[src/rtl/clock_display_scan.sv]
// clock_display_scan: six-digit common-anode 7-segment scanner for an HH.MM.SS
// time display. Each field is snapshotted once per scan frame so a frame never
// mixes values from both sides of a counter rollover.
// Optional build macro: CLOCK_DISPLAY_HOUR12_EN selects a 12-hour display with a
// PM indicator on the leftmost decimal point; the default is a 24-hour display.
//
// Digit index | shows
// 0           | sec ones (rightmost)
// 1           | sec tens
// 2           | min ones (dp lit)
// 3           | min tens
// 4           | hour ones (dp lit)
// 5           | hour tens (dp = PM in 12-hour build)
module clock_display_scan #(
  parameter int SCAN_DIV = 50000
) (
  input  logic       clock,
  input  logic       reset,
  input  logic [5:0] sec,
  input  logic [5:0] min,
  input  logic [4:0] hour,
  output logic [5:0] an,
  output logic [6:0] seg,
  output logic       dp,
  output logic       frame_tick
);

  localparam int PW = (SCAN_DIV > 2) ? $clog2(SCAN_DIV) : 1;
  localparam logic [PW-1:0] LAST = PW'(SCAN_DIV - 1);
  localparam logic [6:0] DASH = 7'b0111111;

  logic [PW-1:0] prescaler;
  logic [2:0]    index;
  logic [5:0]    snap_sec;
  logic [5:0]    snap_min;
  logic [4:0]    snap_hour;

  logic          step;
  logic          wrap;
  logic [2:0]    index_n;
  logic [5:0]    cur_sec;
  logic [5:0]    cur_min;
  logic [4:0]    cur_hour;
  logic [5:0]    hour_disp;
  logic          pm;
  logic          sec_ok;
  logic          min_ok;
  logic          hour_ok;
  logic [11:0]   sec_bcd;
  logic [11:0]   min_bcd;
  logic [11:0]   hour_bcd;
  logic [5:0]    digit;
  logic          digit_ok;
  logic [5:0]    an_n;
  logic [6:0]    seg_n;
  logic          dp_n;

  // Split a 0..63 value into {tens, ones} by repeated compare/subtract of ten.
  function automatic logic [11:0] to_bcd(input logic [5:0] v);
    logic [5:0] r;
    logic [5:0] t;
    r = v;
    t = 6'd0;
    for (int i = 0; i < 6; i++) begin
      if (r >= 6'd10) begin
        r = r - 6'd10;
        t = t + 6'd1;
      end
    end
    return {t, r};
  endfunction

  // Active-low gfedcba pattern for one decimal digit; anything else is a dash.
  function automatic logic [6:0] seg_code(input logic [5:0] d);
    case (d)
      6'd0:    return 7'b1000000;
      6'd1:    return 7'b1111001;
      6'd2:    return 7'b0100100;
      6'd3:    return 7'b0110000;
      6'd4:    return 7'b0011001;
      6'd5:    return 7'b0010010;
      6'd6:    return 7'b0000010;
      6'd7:    return 7'b1111000;
      6'd8:    return 7'b0000000;
      6'd9:    return 7'b0010000;
      default: return DASH;
    endcase
  endfunction

  assign step    = (prescaler == LAST);
  assign wrap    = step && (index == 3'd5);
  assign index_n = (index == 3'd5) ? 3'd0 : index + 3'd1;

  // On a frame start the outputs must already use the values being captured.
  assign cur_sec  = wrap ? sec  : snap_sec;
  assign cur_min  = wrap ? min  : snap_min;
  assign cur_hour = wrap ? hour : snap_hour;

  // Decode the digit that becomes visible at the next step.
  always_comb begin
    sec_ok    = (cur_sec <= 6'd59);
    min_ok    = (cur_min <= 6'd59);
    hour_ok   = (cur_hour <= 5'd23);
    hour_disp = {1'b0, cur_hour};
    pm        = 1'b0;
`ifdef CLOCK_DISPLAY_HOUR12_EN
    if (cur_hour == 5'd0) begin
      hour_disp = 6'd12;
    end else if (cur_hour > 5'd12) begin
      hour_disp = {1'b0, cur_hour} - 6'd12;
    end
    pm = hour_ok && (cur_hour >= 5'd12);
`endif
    sec_bcd  = to_bcd(cur_sec);
    min_bcd  = to_bcd(cur_min);
    hour_bcd = to_bcd(hour_disp);
    digit    = 6'd0;
    digit_ok = 1'b0;
    dp_n     = 1'b1;
    case (index_n)
      3'd0: begin digit = sec_bcd[5:0];   digit_ok = sec_ok;  end
      3'd1: begin digit = sec_bcd[11:6];  digit_ok = sec_ok;  end
      3'd2: begin digit = min_bcd[5:0];   digit_ok = min_ok;  dp_n = 1'b0; end
      3'd3: begin digit = min_bcd[11:6];  digit_ok = min_ok;  end
      3'd4: begin digit = hour_bcd[5:0];  digit_ok = hour_ok; dp_n = 1'b0; end
      3'd5: begin digit = hour_bcd[11:6]; digit_ok = hour_ok; dp_n = ~pm; end
      default: begin digit = 6'd0; digit_ok = 1'b0; end
    endcase
    seg_n = digit_ok ? seg_code(digit) : DASH;
    an_n  = ~(6'b000001 << index_n);
  end

  // Prescaler: counts 0..SCAN_DIV-1 and wraps, one step per digit slot.
  always_ff @(posedge clock or posedge reset) begin
    if (reset) begin
      prescaler <= '0;
    end else if (step) begin
      prescaler <= '0;
    end else begin
      prescaler <= prescaler + 1'b1;
    end
  end

  // Digit index and per-frame snapshot of the time fields.
  always_ff @(posedge clock or posedge reset) begin
    if (reset) begin
      index     <= 3'd5;
      snap_sec  <= '0;
      snap_min  <= '0;
      snap_hour <= '0;
    end else if (step) begin
      index <= index_n;
      if (wrap) begin
        snap_sec  <= sec;
        snap_min  <= min;
        snap_hour <= hour;
      end
    end
  end

  // Registered display outputs, changing together with the digit index.
  always_ff @(posedge clock or posedge reset) begin
    if (reset) begin
      an         <= 6'b111111;
      seg        <= 7'b1111111;
      dp         <= 1'b1;
      frame_tick <= 1'b0;
    end else begin
      frame_tick <= wrap;
      if (step) begin
        an  <= an_n;
        seg <= seg_n;
        dp  <= dp_n;
      end
    end
  end

endmodule

[config.mk]
export PLATFORM = asap7
export DESIGN_NAME = clock_display_scan
export DESIGN_NICKNAME = d
export VERILOG_FILES = /design/src/rtl/clock_display_scan.sv
export SDC_FILE = /design/constraint.sdc
export NUM_CORES = 1
export LEC_CHECK = 0
export BUFFER_PORTS_ARGS = -buffer_cell BUFx2_ASAP7_75t_R
export CORE_MARGIN = 1
export CORE_UTILIZATION = 39
export CORNER = TC
export CTS_BUF_LIST = BUFx2_ASAP7_75t_R BUFx4_ASAP7_75t_R BUFx8_ASAP7_75t_R
export CTS_CLUSTER_SIZE = 16
export DETAILED_ROUTE_END_ITERATION = 8
export GPL_ROUTABILITY_DRIVEN = 0
export GPL_TIMING_DRIVEN = 0
export PLACE_DENSITY = 0.57
export SLEW_MARGIN = 20
export SYNTH_ARGS = -nofsm -noshare
export SYNTH_HDL_FRONTEND = slang
export SYNTH_SLANG_ARGS = --single-unit
[constraint.sdc]
# times in ps, capacitances in fF
create_clock -name clock -period 1370 [get_ports clock]
set_input_delay 137 -clock clock [delete_from_list [all_inputs] [get_ports clock]]
set_output_delay 137 -clock clock [all_outputs]
set_load 2 [all_outputs]
==> results of run 1 <==
cell families after synthesis:
group                    Yosys count  share of synthesized area, %
adder cells (fa/ha/maj)            4                        0.9231
AND/OR/NAND/NOR                  181                         30.33
other                              1                       0.07692
AO/OA/AOI/OAI                    106                         20.92
flip-flops                        51                         34.00
buffers and inverters             90                         8.949
XOR/XNOR                          17                         4.795
final cells by class:
cell class | instances | area [um2] | share of cell area [%]
Sequential cell | 51 | 19.33 | 29.65
Multi-Input combinational cell | 308 | 32.40 | 49.69
Clock buffer | 6 | 0.5832 | 0.8945
Clock inverter | 2 | 0.2041 | 0.3131
Timing Repair Buffer | 33 | 2.785 | 4.271
Inverter | 65 | 3.018 | 4.629
Tap cell | 88 | 2.566 | 3.936
Tie cell | 51 | 2.231 | 3.421
Buffer | 25 | 2.085 | 3.198
flip-flops by register name, indices dropped and copies added (netlist names):
name / count
prescaler: 16
dp: 1
snap_hour: 5
snap_min: 6
frame_tick: 1
an: 6
snap_sec: 6
seg: 7
index: 3
layout by cell type (no fill, tap or decap), types with 12 or more instances in the layout:
master	n
DFFASRHQNx1	51
NOR2x1	16
OR4x1	14
AO21x1	25
OAI21x1	12
OR2x2	13
AND2x2	25
INVx1	57
TIEHIx1	51
AND5x1	19
OR3x1	29
OA21x2	24
NAND2x1	28
BUFx2	51
XNOR2x2	13
AND3x1	17
power by group:
| part | internal (W) | switching, W |
|---|---|---|
| clock | 0.00000833 | 0.0000155 |
| sequential | 0.0000287 | 0.0000000752 |
| combinational | 0.00000203 | 0.00000340 |
layer usage:
| metal | up-vias | part of all wire, % |
|---|---|---|
| M5 | 0 | 2.1 |
| M7 | - | 0 |
| M6 | 0 | 0 |
| M1 | 1707 | - |
| M4 | 31 | 7.1 |
| M2 | 2517 | 41 |
| M3 | 217 | 50 |
worst paths after layout:
| path | start | cells after the start | slack [ps] | end |
|---|---|---|---|---|
| worst max-delay path | prescaler[0] | 14 | 779 | seg[3] |
| worst min-delay path | seg[1] | 1 | 56 | seg[1] |
| worst max register to register | prescaler[0] | 14 | 779 | seg[3] |
| worst min register to register | seg[1] | 1 | 56 | seg[1] |
| max in group asynchronous | reset | 4 | 1175 | index[2] |
| min in group asynchronous | reset | 2 | 90 | snap_sec[2] |
through the flow:
step	setup WS [ps]	cells
2_1_floorplan	825.9	500
3_3_place_gp	783.4	619
3_5_place_dp	780.0	621
4_1_cts	779.6	629
5_1_grt	765.5	629
6_report	779.4	629
==> out/qor.txt, run 1 <==
Peak Freq = 1693 MHz
CP arrival = 633 ps
Synth Instances = 450
Gr busiest metal = M2
Port bufs = 31
Vias per cell = 7.110
Clk Latency, worst-skew pair = 61 ps
Top_reg_cell synth = DFFASRHQNx1
Hold crit path type = flop to flop
Crit-path cells = OR4x1 > OR5x1 > OR3x2 > BUFx6f > AO21x2 > INVx5 > OR4x1 > OA21x2 > AND5x1 > AND4x1 > BUFx6f > XNOR2x2 > OR2x2 > AOI22x1
Initial core utilization = 39.75%
GRT Resource Usage Total = 8.206%
Placed Area = 64.41 um2
Max VDD drop = 467.1 uV
M3 Use GR = 16.90%
CP max stage delay = 81 ps
Drt pass-1 iters = 4
Critical path fanouts, max = 10
Num rows = 44
Syn-to-layout area delta = 14.67%
Total power = 0.00005801 W
# DRC = 0
First-pass GRT wire length = 2.042 mm
Worst path bufs/invs = 3
Synth area leaders = DFFASRHQNx1 34%, INVx1 4.5%, OR3x1 4.5%
Die Height = 14.07 um
Max Slew Vio Count = 0
Filler cell count = 800
Final min period = 590.6 ps
Leakage power total = 59.81 nW
Dpl hpwl = 1.011 mm
Max transition margin = 71.24%
Post-CTS setup buffer count = 0
M2 GRT Util = 19.32%
Unrepaired setup endpoints after global routing = false
TritonCTS buffer count = 5
M4 WL = 93 um
Power density over the cells = 889.7 mW/mm2
Die area = 198.1 um2
Synth Warn # = 1
Synthesized cell area = 56.86 um2
Fin util = 45.58%
Clock root cell = BUFx4
IO Pins = 34
PostCTS Resize Cnt = 0
CTS tree = built
DR WL M3 = 652 um
Post-synth top area share = 34.00%
Final period util = 43.11%
Antenna Nets Post-Route = 0
Share of layout cells above drive strength 1 = 32.90%
CP Launch Type = flop
Worst-path clk slew = 31 ps
Seq cells post-synth = 51
Sequential area share after synthesis = 34.00%
Clk_skew = 4.183 ps
Worst path required time = 1413 ps
Ranking of synthesized cells by instance count = 58 x INVx1, 51 x DFFASRHQNx1, 29 x OR3x1, 28 x NAND2x1
M4 usage = 2.064%
Routed WL = 1.311 mm
CTS Sinks = 51
WL M2 = 538 um
Hold_ws = 56.04 ps
Setup violators final = 0
Nets = 559
Cell class contributing the biggest share of worst-path delay = simple AND/OR/NAND/NOR gates
Core box area = 143.1 um2
Least-Margin Pin Slew = 92.04 ps
Die width = 14.07 um
Max stage delay cell, worst path = DFFASRHQNx1
Deepest clock path buffer count = 2
Post-synth ARST share = 100.0%
Final instance area = 65.20 um2
Count leader, synth = INVx1
Antenna Cells = 0
H-tree levels = 2
# hold bufs at CTS = 0
Pin count of the biggest net entering global routing = 20
CP Capture Type = flop
Via count of the first global-routing pass = 4025
Yosys top cell by area = DFFASRHQNx1
Status = completed
Max_cap viols = 0
Synth cell types = 41
Iteration-0 DRC Markers = 135
Setup CP Type = flop to flop
Total grt overflow = 0
Routed wire per std cell = 2.084 um
Final Hold Vio Count = 0
Synthesized area per cell = 0.1264 um2
Vias = 4472
Fin Setup TNS = 0 ps
No activity file was read; power rests on OpenSTA's default activity.
==> run 2: changes to the inputs <==
- ABC_AREA: default -> 1
- PLACE_DENSITY: 0.57 -> 0.58
- clock period: 1370 -> 510 ps (I/O delays scaled with it)
==> out/qor.txt, run 2 <==
Nets = 776 (+39%)
Num rows = 49 (+11%)
Die Height = 15.35 um (+9.1%)
Max Slew Vio Count = 0 (unchanged)
Simple-gate area share of the yosys netlist = 32.75% (+2.4 points)
Deepest clock path buffer count = 2 (unchanged)
Max transition margin = 71.30% (about the same)
CP Capture Type = flop
Most common cell after layout, fill and taps aside = BUFx3
M4 WL = 86 um (-7.5%)
Critical path fanouts, max = 6 (-4)
# DRC = 0 (unchanged)
Via count of the first global-routing pass = 5134 (+28%)
Post-synth ARST share = 100.0% (unchanged)
Fin Setup TNS = -1239 ps (-1239 ps)
Fin util = 49.88% (+4.3 points)
Xor and xnor area share after synthesis = 5.098% (+0.30 points)
CP arrival = 738 ps (+104 ps)
Routed wire per std cell = 1.658 um (-20%)
Cell repeated most along the worst path = OAI21x1
CP max stage delay = 71 ps (-10 ps)
Biggest register = prescaler
CP Launch Type = flop
Antenna Cells = 0 (unchanged)
Failing checks = negative setup slack
DR WL M3 = 751 um (+15%)
Ranking of synthesized cells by instance count = 94 x INVx1, 68 x NOR2x1, 62 x OAI21x1, 58 x NAND2x1, 51 x DFFASRHQNx1
Max FFs per register = 16 (unchanged)
Vias = 5302 (+19%)
Sequential area share after synthesis = 27.82% (-6.2 points)
Synth Warn # = 1 (unchanged)
Max_cap viols = 0 (unchanged)
Leakage power total = 93.13 nW (+56%)
Clk Latency, worst-skew pair = 62 ps (about the same)
Syn-to-layout area delta = 26.12%
WL M2 = 557 um (+3.5%)
Hold crit path type = input port to flop
Worst path bufs/invs = 3 (unchanged)
Count leader, synth = INVx1
GRT Resource Usage Total = 7.889% (-0.32 points)
Worst-path clk slew = 32 ps (about the same)
Port bufs = 33 (+6.5%)
Initial core utilization = 39.55% (-0.20 points)
Share of layout cells above drive strength 1 = 33.38% (+0.48 points)
Unrepaired setup endpoints after global routing = true
Final period util = 135.6% (+92 points)
Least-Margin Pin Slew = 91.85 ps (-0.1879 ps)
First-pass GRT wire length = 2.413 mm (+18%)
Main combinational cell family by area after synthesis = simple AND/OR/NAND/NOR gates
H-tree levels = 2 (unchanged)
Synth cell types = 38 (-7.3%)
CTS Sinks = 51 (unchanged)
Iteration-0 DRC Markers = 87 (-36%)
Adder-Cell Fraction of Synth Area = 0% (-0.92 points)
Placed cells = 756 (+22%)
Final setup margin = -181.6 ps (-960.9 ps)
Filler cell count = 941 (+18%)
Cell class contributing the biggest share of worst-path delay = compound AO/OA/AOI/OAI gates
Core box area = 175.7 um2 (+23%)
Commonest non-fill, non-tap cells in the layout = 85 x BUFx3, 83 x INVx1, 64 x NOR2x1
Post-synth top area share = 27.82% (-6.2 points)
Compound-Gate Fraction of Synth Area = 25.99% (+5.1 points)
Synth Instances = 573 (+27%)
Pin count of the biggest net entering global routing = 20 (unchanged)
Leading registers by flop count = prescaler x16, seg x7
Drt pass-1 iters = 3 (-1)
Peak Freq = 1446 MHz (-15%)
Dpl hpwl = 1.093 mm (+8.1%)
Vias per cell = 6.194 (-13%)
Seq cells post-synth = 51 (unchanged)
Clk_skew = 4.871 ps (+0.6873 ps)
Synthesized cell area = 69.50 um2 (+22%)
Yosys top cell by area = DFFASRHQNx1
Top_reg_cell synth = DFFASRHQNx1
Setup violators final = 7 (+7)
TritonCTS buffer count = 5 (unchanged)
CTS tree = built
Die width = 15.35 um (+9.1%)
Total grt overflow = 0 (unchanged)
Pre-CTS setup slack = -270.8 ps (-1051 ps)
Synth area leaders = DFFASRHQNx1 28%, OAI21x1 10%, NOR2x1 8.6%
Final min period = 691.6 ps (+100.9 ps)
Final Hold Vio Count = 0 (unchanged)
Setup CP Type = flop to flop
Clock root cell = BUFx4
IO Pins = 34 (unchanged)
Total power = 0.0001526 W (+160%)
Die area = 235.6 um2 (+19%)
Routed WL = 1.419 mm (+8.2%)
Max VDD drop = 1140 uV (+140%)
Max stage delay cell, worst path = DFFASRHQNx1
Final Non-Filler Cells = 856 (+36%)
Synthesized area per cell = 0.1213 um2 (-4.0%)
Power density over the cells = 1741 mW/mm2 (+96%)
Worst path required time = 556 ps (-857 ps)
Status = complete, but fails checks
Antenna Nets Post-Route = 0 (unchanged)
[run 2: worst paths after layout]
check / startpoint / endpoint / slack, ps / cells past startpoint
worst min-delay path: min[0] / snap_min[0] / 8 / 2
max in group asynchronous: reset / an[1] / 378 / 5
min in group asynchronous: reset / frame_tick / 17 / 3
worst min register to register: seg[4] / seg[4] / 60 / 1
worst max register to register: prescaler[13] / seg[0] / -182 / 29
worst max-delay path: prescaler[13] / seg[0] / -182 / 29
[run 2: repair_timing]
action	CTS	global route
pin swaps	69	18
resized for setup	22	3
hold buffers	1	0
setup buffers	84	7
cloned	0	0
endpoints found under the hold margin	2	0
setup endpoints to repair	7	7
[run 2: final cells by class]
type | count | area, um2 | share of cell area (%)
plain buffers | 11 | 0.9914 | 1.131
clock buffers | 5 | 0.5103 | 0.5822
clock inverters | 3 | 0.3353 | 0.3826
inverters | 105 | 5.016 | 5.722
multi-input cells | 405 | 45.10 | 51.45
flip-flops and latches | 51 | 19.33 | 22.06
well taps | 98 | 2.858 | 3.260
tie cells | 51 | 2.231 | 2.545
repair buffers | 127 | 11.28 | 12.87
[run 2: cells by family (layout without fill, tap and decap cells)]
group                  Yosys count  in the layout
other                            1             51
AND/OR/NAND/NOR                222            222
flip-flops                      51             51
AO/OA/AOI/OAI                  161            161
XOR/XNOR                        22             22
buffers and inverters          116            251
[run 2: power by group]
part / switching [W] / internal [W] / total, W
combinational: 0.00000668 / 0.00000309 / 0.00000985
clock: 0.0000452 / 0.0000221 / 0.0000672
sequential: 0 / 0.0000755 / 0.0000755
total: 0.0000518 / 0.000101 / 0.000153
[run 2: through the flow]
step	hold slack (ps)	instance area, um2
6_report	8.080	87.66
5_1_grt	5.174	87.66
4_1_cts	6.987	86.96
2_1_floorplan	54.86	71.84
3_5_place_dp	57.09	77.61
3_3_place_gp	56.24	77.10
[run 2: routing by layer]
layer	up-vias	global-route usage, %	share of wire, %
M5	0	1.541	1.6
M1	2156	-	-
M2	2966	17.54	39
M3	160	17.19	53
M6	0	0	0
M4	20	1.772	6.1
M7	-	0	0
==> run 3: changes to the inputs <==
- CTS_BUF_LIST: BUFx2_ASAP7_75t_R BUFx4_ASAP7_75t_R BUFx8_ASAP7_75t_R -> BUFx2_ASAP7_75t_R
- PLACE_DENSITY: 0.58 -> default
- clock period: 510 -> 760 ps (I/O delays scaled with it)
==> out/qor.txt, run 3 (synthesized netlist as in run 2, its figures left out) <==
Power density over the cells = 1148 mW/mm2 (-34%)
Hold crit path type = input port to asynchronous set/reset pin
Core box area = 175.7 um2 (unchanged)
Worst path required time = 806 ps (+250 ps)
Worst-path clk slew = 51 ps (+19 ps)
Die width = 15.35 um (unchanged)
GRT Resource Usage Total = 7.208% (-0.68 points)
Setup violators final = 0 (-7)
Clk Latency, worst-skew pair = 64 ps (+2 ps)
First-pass GRT wire length = 2.192 mm (-9.2%)
Max_cap viols = 0 (unchanged)
Initial core utilization = 39.55% (unchanged)
Iteration-0 DRC Markers = 85 (-2.3%)
Final min period = 728.4 ps (+36.84 ps)
Die area = 235.6 um2 (unchanged)
CP Launch Type = flop
Crit path launch = prescaler[13]
Dpl hpwl = 1.078 mm (-1.4%)
Nets = 723 (-6.8%)
Setup CP Type = flop to flop
Antenna Cells = 0 (unchanged)
Most common cell after layout, fill and taps aside = INVx1
Fin util = 46.80% (-3.1 points)
Routed wire per std cell = 1.649 um (-0.54%)
Leading registers by flop count = prescaler x16, seg x7
Final Hold Vio Count = 0 (unchanged)
Commonest non-fill, non-tap cells in the layout = 91 x INVx1, 66 x NOR2x1, 62 x OAI21x1
TritonCTS buffer count = 5 (unchanged)
Critical path fanouts, max = 6 (unchanged)
Routed WL = 1.324 mm (-6.7%)
R2R Path Start = prescaler[13]
Share of layout cells above drive strength 1 = 26.38% (-7.0 points)
Max VDD drop = 644.6 uV (-43%)
Hold_ws = 18.29 ps (+10.21 ps)
Fin Setup TNS = 0 ps (+1239 ps)
Max stage delay cell, worst path = DFFASRHQNx1
Die Height = 15.35 um (unchanged)
Cell repeated most along the worst path = OAI21x1
Deepest clock path buffer count = 2 (unchanged)
Port bufs = 33 (unchanged)
# hold bufs at CTS = 0 (-1)
WP depth = 30 (+3.4%)
IO Pins = 34 (unchanged)
Num rows = 49 (unchanged)
Least-Margin Pin Slew = 88.87 ps (-2.973 ps)
Syn-to-layout area delta = 18.33%
Peak Freq = 1373 MHz (-5.1%)
Worst-case reg-to-reg path depth = 30 (+3.4%)
CP Capture Type = flop
Leakage power total = 80.69 nW (-13%)
Clock root cell = BUFx2
Max FFs per register = 16 (unchanged)
Antenna Nets Post-Route = 0 (unchanged)
CP max stage delay = 75 ps (+4 ps)
Worst path bufs/invs = 5 (+2)
Total grt overflow = 0 (unchanged)
Vias = 5018 (-5.4%)
Cell class contributing the biggest share of worst-path delay = compound AO/OA/AOI/OAI gates
# DRC = 0 (unchanged)
CTS tree = built
CTS Sinks = 51 (unchanged)
Max transition margin = 72.23% (+0.93 points)
Drt pass-1 iters = 3 (unchanged)
Total power = 0.00009446 W (-38%)
H-tree levels = 2 (unchanged)
Filler cell count = 948 (+0.74%)
Final period util = 95.84% (-40 points)
Biggest register = prescaler
Via count of the first global-routing pass = 4655 (-9.3%)
Vias per cell = 6.249 (+0.89%)
Max Slew Vio Count = 0 (unchanged)
Clk_skew = 6.878 ps (+2.007 ps)
Status = completed
CP arrival = 775 ps (+37 ps)
Pin count of the biggest net entering global routing = 21 (+5.0%)
-- run 3: cell count changes in the layout (fill, tap and decap cells not counted), moves of 3 or more --
cell / before / now
BUFx2: 42 / 46
BUFx3: 85 / 35
BUFx4: 5 / 0
BUFx6f: 8 / 5
INVx1: 83 / 91
INVx2: 17 / 11
-- run 3: path summary, 6_finish.rpt --
kind                           endpoint  slack (ps)
min                            index[1]          18
max                              seg[0]          32
max in group asynchronous        seg[3]         656
min in group clock         snap_hour[0]          29
min reg2reg                      seg[4]          59
max reg2reg                      seg[0]          32
-- run 3: metrics by stage --
step / instances / setup slack (ps) / area [um2]
2_1_floorplan: 623 / 47.25 / 71.69
3_3_place_gp: 754 / -21.28 / 76.95
3_5_place_dp: 756 / -26.47 / 77.55
4_1_cts: 780 / 4.950 / 79.71
5_1_grt: 803 / -1.039 / 82.25
6_report: 803 / 31.60 / 82.25
-- run 3: area by class of cell --
class,instances,area (um2),area share [%]
timing repair buffer,74,6.634,8.066
sequential,51,19.33,23.51
tie,51,2.231,2.712
inverter,105,4.884,5.939
clock inverter,3,0.2479,0.3014
clock buffer,5,0.3645,0.4432
buffer,11,0.9623,1.170
tap,98,2.858,3.475
multi-input combinational,405,44.73,54.39
-- run 3: per-layer routing --
layer / part of all wire, % / wire (um) / track usage, %
M2: 41 / 548 / 17.06
M3: 50 / 668 / 14.65
M4: 6.0 / 80 / 1.908
M5: 2.0 / 26 / 1.382
M6: 0 / 0 / 0
M7: 0 / 0 / 0
-- run 3: repair_timing --
item | in CTS | in global routing
resized for setup | 2 | 7
cloned | 0 | 0
pin swaps | 4 | 14
hold endpoints to repair | 0 | 0
setup buffers | 16 | 23
endpoints found under the setup margin | 7 | 7
-- run 3: power breakdown --
part	internal (W)	switching, W	total, W	leakage [nW]
registers	0.0000504	0	0.0000505	8.31
logic	0.00000212	0.00000446	0.00000665	71.8
clock network	0.00000866	0.0000287	0.0000373	0.622
total	0.0000612	0.0000331	0.0000945	80.7
